## config.mk

```make
export PLATFORM = ihp-sg13g2
export DESIGN_NAME = turbosound_mixer
export DESIGN_NICKNAME = d
export VERILOG_FILES = /design/src/rtl/audio_mixer_pkg.sv /design/src/rtl/sigma_delta_dac.sv /design/src/rtl/turbosound_mixer.sv
export SDC_FILE = /design/constraint.sdc
export NUM_CORES = 1
export LEC_CHECK = 0
export BUFFER_PORTS_ARGS = -buffer_cell sg13g2_buf_1
export CAP_MARGIN = 10
export CORE_UTILIZATION = 53
export CTS_BUF_LIST = sg13g2_buf_4 sg13g2_buf_8 sg13g2_buf_16
export CTS_CLUSTER_DIAMETER = 30
export DETAILED_ROUTE_END_ITERATION = 7
export GPL_TIMING_DRIVEN = 1
export PLACE_DENSITY = 0.8
export SETUP_SLACK_MARGIN = 0.2
export SYNTH_ARGS = -nofsm -noshare
export SYNTH_HDL_FRONTEND = slang
export SYNTH_SLANG_ARGS = --single-unit
```

## constraint.sdc

```tcl
create_clock -name clk -period 2.3 [get_ports clk]
set_input_delay 0.46 -clock clk [delete_from_list [all_inputs] [get_ports clk]]
set_output_delay 0.46 -clock clk [all_outputs]
set_load 0.02 [all_outputs]
```

## src/rtl/audio_mixer_pkg.sv

```systemverilog
// Shared constants and helpers for the TurboSound audio mixer.
package audio_mixer_pkg;

    localparam int PCM_W = 12;

    typedef enum logic [1:0] {
        MODE_MONO  = 2'b00,
        MODE_ABC   = 2'b01,
        MODE_ACB   = 2'b10,
        MODE_MONO2 = 2'b11
    } stereo_mode_e;

    localparam logic [2:0] SLOT_AY1_A = 3'd0;
    localparam logic [2:0] SLOT_AY1_B = 3'd1;
    localparam logic [2:0] SLOT_AY1_C = 3'd2;
    localparam logic [2:0] SLOT_AY2_A = 3'd3;
    localparam logic [2:0] SLOT_AY2_B = 3'd4;
    localparam logic [2:0] SLOT_AY2_C = 3'd5;
    localparam logic [2:0] SLOT_SPK   = 3'd6;

    localparam logic [1:0] CH_A = 2'd0;
    localparam logic [1:0] CH_B = 2'd1;
    localparam logic [1:0] CH_C = 2'd2;

    localparam int unsigned SPK_W_DEF = 96;
    localparam int unsigned EAR_W_DEF = 32;
    localparam int unsigned MIC_W_DEF = 8;

    function automatic logic [PCM_W-1:0] sat_add(input logic [PCM_W-1:0] a,
                                                 input logic [PCM_W-1:0] b);
        logic [PCM_W:0] s;
        s = {1'b0, a} + {1'b0, b};
        return s[PCM_W] ? '1 : s[PCM_W-1:0];
    endfunction

endpackage

```

## src/rtl/sigma_delta_dac.sv

```systemverilog
// First-order sigma-delta modulator: output ones density equals pcm / 2**W.
module sigma_delta_dac
    import audio_mixer_pkg::*;
#(
    parameter int W = PCM_W
) (
    input  logic         clk,
    input  logic         reset_n,
    input  logic [W-1:0] pcm,
    output logic         dac_out
);

    logic [W-1:0] acc_q;
    logic [W:0]   sum;

    assign sum = {1'b0, acc_q} + {1'b0, pcm};

    always_ff @(posedge clk or negedge reset_n) begin
        if (!reset_n) begin
            acc_q   <= '0;
            dac_out <= 1'b0;
        end else begin
            acc_q   <= sum[W-1:0];
            dac_out <= sum[W];
        end
    end

endmodule

```

## src/rtl/turbosound_mixer.sv

```systemverilog
// Time-multiplexed stereo mixer for dual AY + beeper/EAR/MIC, feeding two sigma-delta DACs.
//   state | meaning
//   IDLE  | waiting for clk175en, inputs snapshotted on it
//   ACC   | one slot accumulated per clock, slots 0..6
//   PUB   | accumulators copied to the PCM outputs, strobe pulsed
module turbosound_mixer
    import audio_mixer_pkg::*;
#(
    parameter int unsigned SPK_W = SPK_W_DEF,
    parameter int unsigned EAR_W = EAR_W_DEF,
    parameter int unsigned MIC_W = MIC_W_DEF
) (
    input  logic             clk,
    input  logic             reset_n,
    input  logic             clk175en,
    input  logic [23:0]      ay1_splitted,
    input  logic [23:0]      ay2_splitted,
    input  logic             disable_turboay,
    input  logic             beeper,
    input  logic             ear,
    input  logic             mic,
    input  logic [1:0]       stereo_mode,
    output logic [PCM_W-1:0] left_pcm,
    output logic [PCM_W-1:0] right_pcm,
    output logic             sample_strobe,
    output logic             busy,
    output logic             audio_left,
    output logic             audio_right
);

    typedef enum logic [1:0] {ST_IDLE, ST_ACC, ST_PUB} state_e;

    localparam logic [PCM_W-1:0] SPK_LVL = PCM_W'(SPK_W);
    localparam logic [PCM_W-1:0] EAR_LVL = PCM_W'(EAR_W);
    localparam logic [PCM_W-1:0] MIC_LVL = PCM_W'(MIC_W);

    state_e           state_q, state_d;
    logic [2:0]       slot_q;
    logic [23:0]      ay1_q, ay2_q;
    logic             dis_q, beeper_q, ear_q, mic_q;
    stereo_mode_e     mode_q;
    logic [PCM_W-1:0] acc_l_q, acc_r_q;
    logic [PCM_W-1:0] level, spk_level, add_l, add_r;
    logic [1:0]       chan;

    always_ff @(posedge clk or negedge reset_n) begin
        if (!reset_n) state_q <= ST_IDLE;
        else          state_q <= state_d;
    end

    always_comb begin
        state_d = state_q;
        case (state_q)
            ST_IDLE: if (clk175en) state_d = ST_ACC;
            ST_ACC:  if (slot_q == SLOT_SPK) state_d = ST_PUB;
            ST_PUB:  state_d = ST_IDLE;
            default: state_d = ST_IDLE;
        endcase
    end

    assign busy = (state_q != ST_IDLE);

    always_comb begin
        spk_level = (beeper_q ? SPK_LVL : '0) + (ear_q ? EAR_LVL : '0) + (mic_q ? MIC_LVL : '0);
    end

    always_comb begin
        level = '0;
        chan  = CH_A;
        add_l = '0;
        add_r = '0;
        case (slot_q)
            SLOT_AY1_A: begin level = {4'd0, ay1_q[23:16]}; chan = CH_A; end
            SLOT_AY1_B: begin level = {4'd0, ay1_q[15:8]};  chan = CH_B; end
            SLOT_AY1_C: begin level = {4'd0, ay1_q[7:0]};   chan = CH_C; end
            SLOT_AY2_A: begin level = dis_q ? '0 : {4'd0, ay2_q[23:16]}; chan = CH_A; end
            SLOT_AY2_B: begin level = dis_q ? '0 : {4'd0, ay2_q[15:8]};  chan = CH_B; end
            SLOT_AY2_C: begin level = dis_q ? '0 : {4'd0, ay2_q[7:0]};   chan = CH_C; end
            default:    level = spk_level;
        endcase
        // The speaker slot is centred regardless of stereo mode.
        if (slot_q >= SLOT_SPK) begin
            add_l = level;
            add_r = level;
        end else begin
            case (mode_q)
                MODE_ABC: begin
                    add_l = (chan != CH_C) ? level : '0;
                    add_r = (chan != CH_A) ? level : '0;
                end
                MODE_ACB: begin
                    add_l = (chan != CH_B) ? level : '0;
                    add_r = (chan != CH_A) ? level : '0;
                end
                default: begin
                    add_l = level;
                    add_r = level;
                end
            endcase
        end
    end

    always_ff @(posedge clk or negedge reset_n) begin
        if (!reset_n) begin
            slot_q        <= '0;
            ay1_q         <= '0;
            ay2_q         <= '0;
            dis_q         <= 1'b0;
            beeper_q      <= 1'b0;
            ear_q         <= 1'b0;
            mic_q         <= 1'b0;
            mode_q        <= MODE_MONO;
            acc_l_q       <= '0;
            acc_r_q       <= '0;
            left_pcm      <= '0;
            right_pcm     <= '0;
            sample_strobe <= 1'b0;
        end else begin
            sample_strobe <= (state_q == ST_PUB);
            case (state_q)
                ST_IDLE: if (clk175en) begin
                    ay1_q    <= ay1_splitted;
                    ay2_q    <= ay2_splitted;
                    dis_q    <= disable_turboay;
                    beeper_q <= beeper;
                    ear_q    <= ear;
                    mic_q    <= mic;
                    mode_q   <= stereo_mode_e'(stereo_mode);
                    acc_l_q  <= '0;
                    acc_r_q  <= '0;
                    slot_q   <= '0;
                end
                ST_ACC: begin
                    acc_l_q <= sat_add(acc_l_q, add_l);
                    acc_r_q <= sat_add(acc_r_q, add_r);
                    slot_q  <= slot_q + 3'd1;
                end
                ST_PUB: begin
                    left_pcm  <= acc_l_q;
                    right_pcm <= acc_r_q;
                end
                default: ;
            endcase
        end
    end

    sigma_delta_dac #(.W(PCM_W)) u_dac_left (
        .clk     (clk),
        .reset_n (reset_n),
        .pcm     (left_pcm),
        .dac_out (audio_left)
    );

    sigma_delta_dac #(.W(PCM_W)) u_dac_right (
        .clk     (clk),
        .reset_n (reset_n),
        .pcm     (right_pcm),
        .dac_out (audio_right)
    );

endmodule

```

# Word-level counts from Yosys, hierarchy flattened
# Index checks and enable logic that the tools add are counted.
totals:
  reg_bits: 134
  inputBits: 57
  output_inout_bits: 28
  word_cells: 76
classes:
  n_addsub: 7
  n_lt_le_gt_ge: 1
  n_eq_ne: 14
  muxes: 25
  reduce_logical: 11
ops:
  columns: ["cell", "n"]
  rows:
  - ["12-bit two-way mux", 9]
  - ["12-bit case mux with 2 select lines", 3]
  - ["9-bit case mux with 6 select lines", 1]
  - ["12-bit by 12-bit adder with 13-bit output", 4]
  - ["8-bit two-way mux", 3]
  - ["8-bit by 4-bit adder with 9-bit output", 1]
  - ["3-bit == test, second input constant", 3]
  - ["7-bit by 6-bit adder with 8-bit output", 1]
  - ["2-bit case mux with 2 select lines", 2]
  - ["7-bit two-way mux", 1]
  - ["3-bit by 2-bit == test with 1-bit output, second input constant", 2]
  - ["6-bit two-way mux", 1]
  - ["2-bit inequality test, second input constant", 3]
  - ["3-bit case mux with 2 select lines", 1]
  - ["2-bit AND reduction", 3]
  - ["2-bit nonzero test", 3]
  - ["2-bit OR reduction", 3]
  - ["2-bit by 1-bit == test with 1-bit output, second input constant", 2]
  - ["2-bit == test, second input constant", 2]
  - ["2-bit two-way mux", 2]
  - ["4-bit two-way mux", 1]
  - ["3-bit by 1-bit adder with 3-bit output, second input constant", 1]
  - ["3-bit by 1-bit == test with 1-bit output, second input constant", 1]
  - ["3-bit greater-or-equal comparator, second input constant", 1]
  - ["4 further kinds", 4]

# Longest topological paths before layout
# Gate-level depths: netlist (run 1).
depth:
  ltp_word: 10
  depth_mapped: 17
  ltp_nobuf: 11

# Modules after synthesis
# Synthesis (run 1) repeated with hierarchy kept, for this count alone.
unflattened:
  hier_cells: 764
  hier_area_um2: 13338.9
modules_own_cells:
  columns: ["mod", "n_inst", "cells_each", "area_per_inst_um2", "seq_area_each_um2"]
  rows:
  - ["turbosound_mixer", 1, 594, 10515.7, 5290.8]
  - ["sigma_delta_dac", 2, 85, 1411.6, 636.9]

# Worst setup path before layout (run 1)
# No wires, ideal clock.
synth_path:
  path_type: "reg2reg"
  startpoint: "reg slot_q[0]"
  endpoint: "reg acc_r_q[7]"
  setup_ns: 0.126
  arrival_time_ns: 2.048
  required_time_ns: 2.174
  path_slack_ns: 0.126
  path_stages_with_launch: 15
  path_buffers: 3
  synth_period_minus_slack_ns: 2.174
  path_cell_list: "dfrbpq_1 -> buf_8 -> buf_8 -> mux2_1 -> mux2_1 -> a221oi_1 -> o21ai_1 -> a221oi_1 -> or4_2 -> a22oi_1 -> a221oi_1 -> or4_1 -> buf_8 -> and2_1 -> nand3_1"
synth_between:
  elab_chain_len: 10
  word_cells_on_any_way: 18
  classes_between: "add/sub: 1; order compare: 1; eq/ne: 5; mux: 7; reduce/logical: 4"
synth_rtl:
  columns: ["element", "line", "text"]
  rows:
  - ["start, declared", "turbosound_mixer.sv:38", "logic [2:0] slot_q;"]
  - ["start signal, assigned", "turbosound_mixer.sv:136", "slot_q <= slot_q + 3'd1;"]
  - ["3-bit == test (tied with other cells)", "turbosound_mixer.sv:72", "case (slot_q)"]
  - ["2-bit OR reduction (no source line)", null, null]
  - ["2-bit case mux with 2 select lines", "turbosound_mixer.sv:72", null]
  - ["2-bit nonzero test", "turbosound_mixer.sv:89, turbosound_mixer.sv:93", null]
  - ["12-bit two-way mux", "turbosound_mixer.sv:89, turbosound_mixer.sv:93", null]
  - ["12-bit two-way mux", null, null]
  - ["12-bit two-way mux (*)", "turbosound_mixer.sv:82", "if (slot_q >= SLOT_SPK) begin"]
  - ["12-bit by 12-bit adder with 13-bit output (*)", "audio_mixer_pkg.sv:32", "s = {1'b0, a} + {1'b0, b};"]
  - ["12-bit two-way mux (*)", "audio_mixer_pkg.sv:33", "return s[PCM_W] ? '1 : s[PCM_W-1:0];"]
  - ["12-bit case mux with 2 select lines (*)", "turbosound_mixer.sv:120", "case (state_q)"]
  - ["end signal, assigned", "turbosound_mixer.sv:135", "acc_r_q <= sat_add(acc_r_q, add_r);"]
  - ["end, declared", "turbosound_mixer.sv:42", "logic [PCM_W-1:0] acc_l_q, acc_r_q;"]
# Every way passes the cells marked *; elsewhere a longest branch is shown, timed or not.
# A chain may end at the register's enable or synchronous reset.

# Worst setup path after layout (run 1)
layout_path:
  startpoint: "reg slot_q[0]"
  endpoint: "reg acc_r_q[2]"
# The elaborated chain is that of the path after synthesis.

==> qor.yml, run 1 <==
route:
  vias: 6207
  wl_metal4_um: 1160
  drt-pass1-iter-count: 5
  route.detailed.drc: 0
  drt-metal2-wl_um: 13500
  wirelength_um: 25200
  ant_nets: 0
  vias_per_cell: 6.24
  wl_metal3_um: 10600
  post_drt_wl_per_cell_um: 25.4
  drt_iter0_markers: 346
logic_synthesis:
  synthesis.area_um2: 13300
  syn_nets: 809
  ys_seq_area_share_pct: 49.3
  ys_types: 33
  synth_seq_cells: 134
  synthCells: 752
  ys_dominant_reg_cell: "dfrbpq_1"
  syn_area_per_cell_um2: 17.7
  ys_warn_count: 1
setup_path:
  cp.arrival_ns: 2.51
  cp_slowest_stage_delay_ns: 0.23
  crit_required_ns: 2.55
  crit_top_cell: "buf_1"
  path_cells: "buf_8, buf_1, mux2_1, and3_1, a221oi_1, buf_2, o21ai_1, buf_1, buf_1, buf_1, buf_1, buf_1, buf_1, buf_1, buf_2, buf_2, buf_2, o21ai_1, xnor2_1, nor2_2, o21ai_1, a22oi_1, nand2_1"
  cp-end-kind: "flip-flop"
  startpoint_type: "flip-flop"
  slowest_stage: "dfrbpq_2"
  crit_type: "reg -> reg"
  cp_max_fo: 7
final_layout:
  design_area_um2: 16400
  syn2layout_area_growth_pct: 23.0
  utilization_pct: 66.9
  n_antenna_cell: 0
  instances_no_fill: 995
  fin_nets: 1048
  drive_gt1_share_pct: 10.3
grt:
  overflow: 0
  grt_pass1_wl_um: 40100
  grt_pass1_vias: 6140
  track_usage_pct: 9.26
  antenna_found_initial: 0
  grt_max_degree: 17
status:
  violations: "max-fanout violations"
  status: "complete, but fails checks"
clock_tree:
  cts_buffers: 49
  insertion_delay_ns: 0.37
  cts_max_level: 5
  clkSlewWorstSetupHoldPaths_ns: 0.02
  cts_root_buf: "buf_8"
  clockBufferDepth: 3
  cts.sinks: 134
  cts_tree: "built"
  cts_hold_buf: 0
die:
  die_h_um: 193
  io_pins: 85
  die_w_um: 193
  taps: 0
  rows: 41
  core_um2: 24500
  fp.dieArea_um2: 37400
  start_util_pct: 54.4
placed_design:
  place_hpwl_um: 18000
  gp_congestion: 0.523
  post_dp_cell_area_um2: 14100
  io_buffers: 84
  dp.cells: 872
timing:
  timing.final.crit_share_pct: 98.1
  fmax_mhz: 443
  rsz0062_at_grt: "yes"
  fin_tns_setup_ns: 0
  slew-limit-headroom_pct: 85.3
  drv_fanout: 1
  hold_ws_ns: 0.277
  finalCriticalPeriod_ns: 2.26
  slew_violations: 0
  hold_viol: 0
  skew_ns: 0.00680
  setup_violations: 0
  worst_pin_slew_ns: 0.368
power_and_ir_drop:
  power_frac_comb_pct: 38.4
  power_frac_seq_pct: 40.0
  ir_drop_uv: 24000
  p_clk_share_pct: 21.6
  p_int_uw: 9430
  leakagePower_uw: 0.632
  swShare_pct: 30.1
  p_sw_uw: 4060
  powerDensity_nw_per_um2: 824
job:
  drv_cap: 0
worst_hold_path:
  holdCritPathClass: "in -> reg"
==> placed cells by master, fill, tap and decap left out, drive strengths merged, types with 5 or more instances in the layout <==
cell type  Yosys  routed
buf           44     281
dfrbpq       134     134
mux2          95      95
nand2         64      64
nor2          61      61
o21ai         58      58
xnor2         42      42
inv           34      40
a22oi         25      25
nor3          20      20
nor2b         20      20
and2          19      19
a221oi        19      19
a21oi         19      19
xor2          16      16
nand3         16      16
nand2b        14      14
or2           12      12
a21o          10      10
and3           8       8
or3            5       5
==> cell usage after synthesis, types with 4 or more instances <==
master    count  area (um^2)
inv_1        33          180
or2_1        12          109
and2_1       19          172
nand3_1      16          145
a22oi_1      25          271
nor2b_1      20          181
nor3_1       20          181
xnor2_1      42          610
buf_1        33          240
xor2_1       16          232
a21o_1       10          127
o21ai_1      58          526
mux2_1       95         1720
nand2_1      64          464
or3_1         5         63.5
a21oi_1      19          172
nor2_1       60          435
nand4_1       4         43.5
dfrbpq_1    134         6560
buf_2         5         45.4
and3_1        8          102
nand2b_1     14          127
a221oi_1     19          276
==> flip-flops by register name, indices dropped and copies added, names as in the netlist <==
register / cells
state_q: 2
mode_q: 2
sample_strobe: 1
right_pcm: 12
mic_q: 1
u_dac_right.acc_q: 12
beeper_q: 1
u_dac_left.dac_out: 1
ay2_q: 24
ear_q: 1
left_pcm: 12
u_dac_left.acc_q: 12
dis_q: 1
u_dac_right.dac_out: 1
slot_q: 3
ay1_q: 24
acc_r_q: 12
acc_l_q: 12
==> critical path, delay by kind of cell, from the launching register on <==
kind            cells  cell delay (ns)
flops               1             0.23
buf+inv            13             1.00
mux                 1             0.14
xor+xnor            1             0.12
compound gates      5             0.39
simple gates        3             0.27
==> what timing repair did <==
action                     CTS  global route
resized for setup           18            19
setup endpoints to repair   24            26
pin swaps                   29            31
setup buffers               49            19
==> routing by layer <==
metal	track usage [%]	share of wire, %	up-vias
Metal1	-	-	3200
Metal2	24.1	54	2811
Metal3	13.9	42	196
Metal4	0.119	4.6	0
Metal5	0	0	-
==> cell type report <==
class                   count  area, um^2
fillers                  1142        8110
flip-flops and latches    134        6570
multi-input cells         540        6250
repair buffers            232        1820
clock buffers              49        1500
inverters                  34         187
clock inverters             6        32.7
==> final timing paths <==
kind	from	end	slack (ns)	cells past startpoint
worst min register to register	u_dac_right.acc_q[0]	u_dac_right.acc_q[0]	0.29	1
max in group asynchronous	reset_n	acc_l_q[0]	1.31	3
worst max register to register	slot_q[0]	acc_r_q[2]	0.04	23
worst max-delay path	slot_q[0]	acc_r_q[2]	0.04	23
min in group asynchronous	reset_n	right_pcm[10]	0.46	1
worst min-delay path	ay2_splitted[12]	ay2_q[12]	0.28	2
==> metrics by stage <==
stage                     total power [uW]  setup slack [ns]
after CTS                            13200             0.172
after detailed placement              9780           -0.0599
after global routing                 14300            -0.118
after floorplan                       8790             0.171
after global placement                9630            0.0527
final                                13500            0.0439
==> power by group through the flow <==
stage | clock network, uW | logic (uW) | registers [uW]
detailed placement | 0 | 4380 | 5400
finish | 2920 | 5180 | 5400
floorplan | 0 | 3560 | 5230
global placement | 0 | 4250 | 5380
global route | 3070 | 5690 | 5510
CTS | 2940 | 4830 | 5400
==> kinds of logic after synthesis <==
group / count (synthesis) / share of synthesized area, %
xor+xnor: 58 / 6.33
flops: 134 / 49.3
buf+inv: 78 / 4.40
compound gates: 131 / 10.3
mux: 95 / 13.0
simple gates: 256 / 16.7
(Power assumes the default switching activity.)
==> run 2, diff against run 1 <==
--- a/config.mk
+++ b/config.mk
@@ -7,13 +7,16 @@
 export LEC_CHECK = 0
 export BUFFER_PORTS_ARGS = -buffer_cell sg13g2_buf_1
 export CAP_MARGIN = 10
-export CORE_UTILIZATION = 53
+export CELL_PAD_IN_SITES_DETAIL_PLACEMENT = 2
+export CELL_PAD_IN_SITES_GLOBAL_PLACEMENT = 2
+export CORE_UTILIZATION = 37
 export CTS_BUF_LIST = sg13g2_buf_4 sg13g2_buf_8 sg13g2_buf_16
 export CTS_CLUSTER_DIAMETER = 30
 export DETAILED_ROUTE_END_ITERATION = 7
 export GPL_TIMING_DRIVEN = 1
-export PLACE_DENSITY = 0.8
+export PLACE_DENSITY = 0.81
 export SETUP_SLACK_MARGIN = 0.2
+export SKIP_CTS_REPAIR_TIMING = 1
 export SYNTH_ARGS = -nofsm -noshare
 export SYNTH_HDL_FRONTEND = slang
 export SYNTH_SLANG_ARGS = --single-unit
==> qor.yml, run 2 (synthesis results as in run 1) <==
status:
  status: "complete, but fails checks"
  violations: "max-fanout violations, negative setup slack"
die:
  start_util_pct: 38.0  # -16 points
  rows: 49  # +20%
  die_w_um: 225  # +16%
  core_um2: 35000  # +43%
  die_h_um: 225  # +16%
  taps: 0  # unchanged
  io_pins: 85  # unchanged
  fp.dieArea_um2: 50500  # +35%
final_layout:
  biggestRegsByFlops: "ay1_q x24, ay2_q x24"
  syn2layout_area_growth_pct: 23.1
  n_antenna_cell: 0  # unchanged
  instances_no_fill: 995  # unchanged
  fin_nets: 1048  # unchanged
  layout.cells.most_common_list: "buf_1, dfrbpq_1, mux2_1"
  final_common_cell: "buf_1"
  drive_gt1_share_pct: 10.6  # +0.30 points
  n_fill_cell: 2199  # +93%
timing:
  timing.final.crit_share_pct: 103  # +4.6 points
  drv_fanout: 1  # unchanged
  fmax_mhz: 423  # -4.5%
  setup_ws_ns: -0.0622  # -0.106 ns
  rsz0062_at_grt: "yes"
  slew-limit-headroom_pct: 83.7  # -1.6 points
  skew_ns: 0.0214  # +0.0146 ns
  worst_pin_slew_ns: 0.409  # +0.0411 ns
  finalCriticalPeriod_ns: 2.36  # +0.106 ns
  slew_violations: 0  # unchanged
  setup_violations: 14  # +14
  hold_viol: 0  # unchanged
setup_path:
  cp_max_fo: 6  # -1
  r2r_slack_ns: -0.06  # -0.11 ns
  crit_required_ns: 2.52  # -0.03 ns
  crit_type: "reg -> reg"
  cp_slowest_stage_delay_ns: 0.20  # -0.03 ns
  cp_top_family: "buffers and inverters"
  cp-end-kind: "flip-flop"
  slowest_stage: "dfrbpq_2"
  crit_top_cell: "buf_1"
  path_cells: "buf_8, buf_1, mux2_1, mux2_1, a221oi_1, buf_2, buf_1, buf_2, o21ai_1, a22oi_1, or3_1, buf_1, a221oi_1, or3_1, buf_1, nand2_1, a21oi_2, a221oi_1"
  startpoint_type: "flip-flop"
  cp.arrival_ns: 2.59  # +0.08 ns
  crit_buf_inv: 7  # -6
clock_tree:
  clkSlewWorstSetupHoldPaths_ns: 0.03  # about the same
  cts_max_level: 5  # unchanged
  insertion_delay_ns: 0.38  # about the same
  clockBufferDepth: 3  # unchanged
  cts_tree: "built"
  cts_buffers: 49  # unchanged
  cts.sinks: 134  # unchanged
  cts_root_buf: "buf_8"
route:
  ant_nets: 0  # unchanged
  drt-metal2-wl_um: 16900  # +25%
  drt_iter0_markers: 326  # -5.8%
  drt-pass1-iter-count: 4  # -1
  vias: 6172  # -0.56%
  wl_metal4_um: 387  # -67%
  post_drt_wl_per_cell_um: 30.4  # +20%
  wl_metal3_um: 13000  # +23%
  route.detailed.drc: 0  # unchanged
  wirelength_um: 30300  # +20%
  vias_per_cell: 6.20  # -0.56%
power_and_ir_drop:
  leakagePower_uw: 1.26  # +99%
  p_int_uw: 9350  # -0.82%
  power_frac_seq_pct: 39.9  # about the same
  swShare_pct: 31.3  # +1.2 points
  p_sw_uw: 4270  # +5.1%
  total_power_uw: 13600  # +0.96%
  powerDensity_nw_per_um2: 831  # +0.84%
  p_clk_share_pct: 21.7  # about the same
  power_frac_comb_pct: 38.4  # about the same
  ir_drop_uv: 11800  # -51%
job:
  drv_cap: 0  # unchanged
grt:
  track_usage_pct: 7.75  # -1.5 points
  grt_pass1_wl_um: 46200  # +15%
  grt_pass1_vias: 6720  # +9.4%
  antenna_found_initial: 0  # unchanged
  grt_max_degree: 17  # unchanged
  overflow: 0  # unchanged
placed_design:
  io_buffers: 84  # unchanged
  place_hpwl_um: 21200  # +18%
  gp_congestion: 0.526  # +0.73%
  dp.cells: 892  # +2.3%
worst_hold_path:
  holdCritPathClass: "in -> reg"
## run 2: changes by cell type in the layout (fill, tap and decap cells not counted), moves of 2 or more
cell / change
and2_1: -2
buf_2: -2
nor3_1: -3
and2_2: +2
buf_1: +2
nor3_2: +3
## run 2: cell type report
cell class | instances | area [um^2] | area share (%)
clock inverter | 6 | 32.7 | 0.199
clock buffer | 49 | 1500 | 9.18
multi-input combinational | 540 | 6280 | 38.4
sequential | 134 | 6570 | 40.1
inverter | 34 | 187 | 1.14
timing repair buffer | 232 | 1810 | 11.0
## run 2: metal layers
layer / share of wire, % / global-route usage, %
Metal4: 1.3 / 0.0173
Metal5: 0 / 0
Metal3: 43 / 12.2
Metal2: 56 / 19.6
## run 2: power groups by stage
stage	Clock (uW)	Combinational (uW)	Sequential (uW)
after floorplan	0	3560	5230
final	2960	5230	5430
after global placement	0	4510	5390
after CTS	2990	4780	5440
after detailed placement	0	4670	5440
after global routing	3120	5800	5550
## run 2: worst register-to-register path, stage delays in order, from the launching register on
cell and delay [ns]:
dfrbpq_2 0.20, buf_8 0.09, buf_1 0.07, mux2_1 0.16, mux2_1 0.13, a221oi_1 0.13
buf_2 0.15, buf_1 0.09, buf_2 0.09, o21ai_1 0.06, a22oi_1 0.11, or3_1 0.17
buf_1 0.10, a221oi_1 0.07, or3_1 0.18, buf_1 0.09, nand2_1 0.06, a21oi_2 0.10
a221oi_1 0.16
## run 2: path summary, 6_finish.rpt
path | from | to | cells past startpoint
max in group asynchronous | reset_n | acc_l_q[6] | 4
worst min register to register | u_dac_left.acc_q[0] | u_dac_left.acc_q[0] | 1
worst max register to register | slot_q[0] | acc_l_q[9] | 18
worst min-delay path | ay2_splitted[21] | ay2_q[21] | 2
min in group asynchronous | reset_n | ay2_q[11] | 1
worst max-delay path | slot_q[0] | acc_l_q[9] | 18
## run 2: stage by stage
step / util (%) / worst slack, ns / TNS [ns] / cell area, um^2 / hold WS (ns)
after floorplan: - / 0.171 / 0 / 13300 / 0.259
after global placement: 40.8 / -0.0183 / -0.0183 / 14300 / 0.271
after detailed placement: 40.8 / -0.0762 / -0.460 / 14300 / 0.282
after CTS: 45.2 / -0.133 / -1.28 / 15800 / 0.248
after global routing: 46.8 / -0.266 / -4.87 / 16400 / 0.203
final: 46.8 / -0.0622 / -0.329 / 16400 / 0.266
==> run 3, diff against run 2 <==
--- a/config.mk
+++ b/config.mk
@@ -20,3 +20,4 @@
 export SYNTH_ARGS = -nofsm -noshare
 export SYNTH_HDL_FRONTEND = slang
 export SYNTH_SLANG_ARGS = --single-unit
+export TNS_END_PERCENT = 1
==> qor.yml, run 3 (synthesis results as in run 1) <==
status:
  status: "complete, but fails checks"
  violations: "max-fanout violations, negative setup slack"
final_layout:
  fin_nets: 1018  # -2.9%
  layout.cells.most_common_list: "buf_1, dfrbpq_1, mux2_1"
  drive_gt1_share_pct: 10.4  # -0.19 points
  syn2layout_area_growth_pct: 21.7
  n_antenna_cell: 0  # unchanged
  biggestRegsByFlops: "ay1_q x24, ay2_q x24"
  final_common_cell: "buf_1"
route:
  drt-metal2-wl_um: 17300  # +2.7%
  drt-pass1-iter-count: 4  # unchanged
  drt_iter0_markers: 277  # -15%
  wirelength_um: 30200  # about the same
  vias_per_cell: 6.27  # +1.0%
  post_drt_wl_per_cell_um: 31.3  # +3.0%
  wl_metal4_um: 502  # +30%
  wl_metal3_um: 12300  # -5.2%
  ant_nets: 0  # unchanged
  highest_layer: "Metal5"
  route.detailed.drc: 0  # unchanged
  vias: 6048  # -2.0%
die:
  die_h_um: 225  # unchanged
  io_pins: 85  # unchanged
  start_util_pct: 38.0  # unchanged
  taps: 0  # unchanged
  core_um2: 35000  # unchanged
  fp.dieArea_um2: 50500  # unchanged
  die_w_um: 225  # unchanged
  rows: 49  # unchanged
clock_tree:
  cts_root_buf: "buf_8"
  clockBufferDepth: 3  # unchanged
  cts.sinks: 134  # unchanged
  insertion_delay_ns: 0.37  # about the same
  cts_tree: "built"
  cts_buffers: 49  # unchanged
  clkSlewWorstSetupHoldPaths_ns: 0.03  # about the same
  cts_max_level: 5  # unchanged
timing:
  hold_ws_ns: 0.278  # +0.0121 ns
  drv_fanout: 1  # unchanged
  rsz0062_at_grt: "yes"
  skew_ns: 0.00885  # -0.0125 ns
  worst_pin_slew_ns: 0.420  # +0.0113 ns
  slew_violations: 0  # unchanged
  setup_ws_ns: -0.0312  # +0.0310 ns
  hold_viol: 0  # unchanged
  finalCriticalPeriod_ns: 2.33  # -0.0310 ns
  fin_tns_setup_ns: -0.0312  # +0.298 ns
  slew-limit-headroom_pct: 83.2  # -0.45 points
  timing.final.crit_share_pct: 101  # -1.3 points
  fmax_mhz: 429  # +1.3%
  setup_violations: 1  # -13
power_and_ir_drop:
  ir_drop_uv: 13400  # +14%
  total_power_uw: 13500  # -0.78%
  powerDensity_nw_per_um2: 834  # +0.37%
  leakagePower_uw: 1.27  # +0.64%
setup_path:
  crit_type: "reg -> reg"
  cp.arrival_ns: 2.55  # -0.04 ns
  startpoint_type: "flip-flop"
  crit_required_ns: 2.52  # about the same
  cp-end-kind: "flip-flop"
  cp_max_fo: 8  # +2
grt:
  antenna_found_initial: 0  # unchanged
  track_usage_pct: 7.65  # -0.11 points
  overflow: 0  # unchanged
  grt_pass1_wl_um: 45000  # -2.6%
  grt_pass1_vias: 6509  # -3.1%
  grt_max_degree: 17  # unchanged
worst_hold_path:
  holdCritPathClass: "in -> reg"
placed_design:
  io_buffers: 84  # unchanged
  place_hpwl_um: 21400  # +0.88%
  gp_congestion: 0.525  # -0.23%
job:
  drv_cap: 0  # unchanged
[run 3: cell count changes in the layout (fill, tap and decap cells not counted), sizes merged]
cell,delta
buf,-30
[run 3: path summary, 6_finish.rpt]
path | cells after the start | to | slack [ns] | startpoint
min | 2 | ay2_q[2] | 0.28 | ay2_splitted[2]
min reg2reg | 1 | u_dac_left.acc_q[0] | 0.28 | u_dac_left.acc_q[0]
min in group asynchronous | 2 | ay2_q[5] | 0.67 | reset_n
max | 15 | acc_l_q[9] | -0.03 | slot_q[0]
max in group asynchronous | 3 | left_pcm[6] | 1.24 | reset_n
max reg2reg | 15 | acc_l_q[9] | -0.03 | slot_q[0]
[run 3: per-stage QoR]
stage / area, um^2 / worst slack [ns] / instances / utilization [%]
3_3_place_gp: 14200 / 0.0363 / 882 / 40.6
4_1_cts: 15700 / -0.0533 / 937 / 45.0
6_report: 16200 / -0.0312 / 965 / 46.2
5_1_grt: 16200 / -0.141 / 965 / 46.2
2_1_floorplan: 13300 / 0.171 / 752 / -
3_5_place_dp: 14200 / -0.0259 / 882 / 40.6
[run 3: area by class of cell]
class	instances	area, um^2
Multi-Input combinational cell	540	6260
Clock buffer	49	1500
Sequential cell	134	6570
Timing Repair Buffer	202	1650
Inverter	34	187
Fill cell	2195	18800
Clock inverter	6	32.7
[run 3: layer usage]
layer   GRT usage (%)  vias to the layer above
Metal5              0                        -
Metal4              0                        5
Metal3           11.7                       86
Metal2           19.7                     2817
Metal1              -                     3140
[run 3: worst max-delay path, cell delays in order (launching register included)]
cell and delay, ns:
dfrbpq_2 0.20, buf_8 0.10, buf_16 0.08, buf_1 0.09, mux2_1 0.17, mux2_1 0.13, a221oi_1 0.20, buf_2 0.15
a221oi_1 0.11, and2_2 0.15, o21ai_1 0.09, nand2_1 0.08, or3_1 0.20, o21ai_1 0.13, a21oi_2 0.11, a221oi_1 0.18
[run 3: where the power goes]
group	switching, uW	internal, uW
combinational	2640	2520
sequential	680	4740
clock	868	2070
total	4190	9330
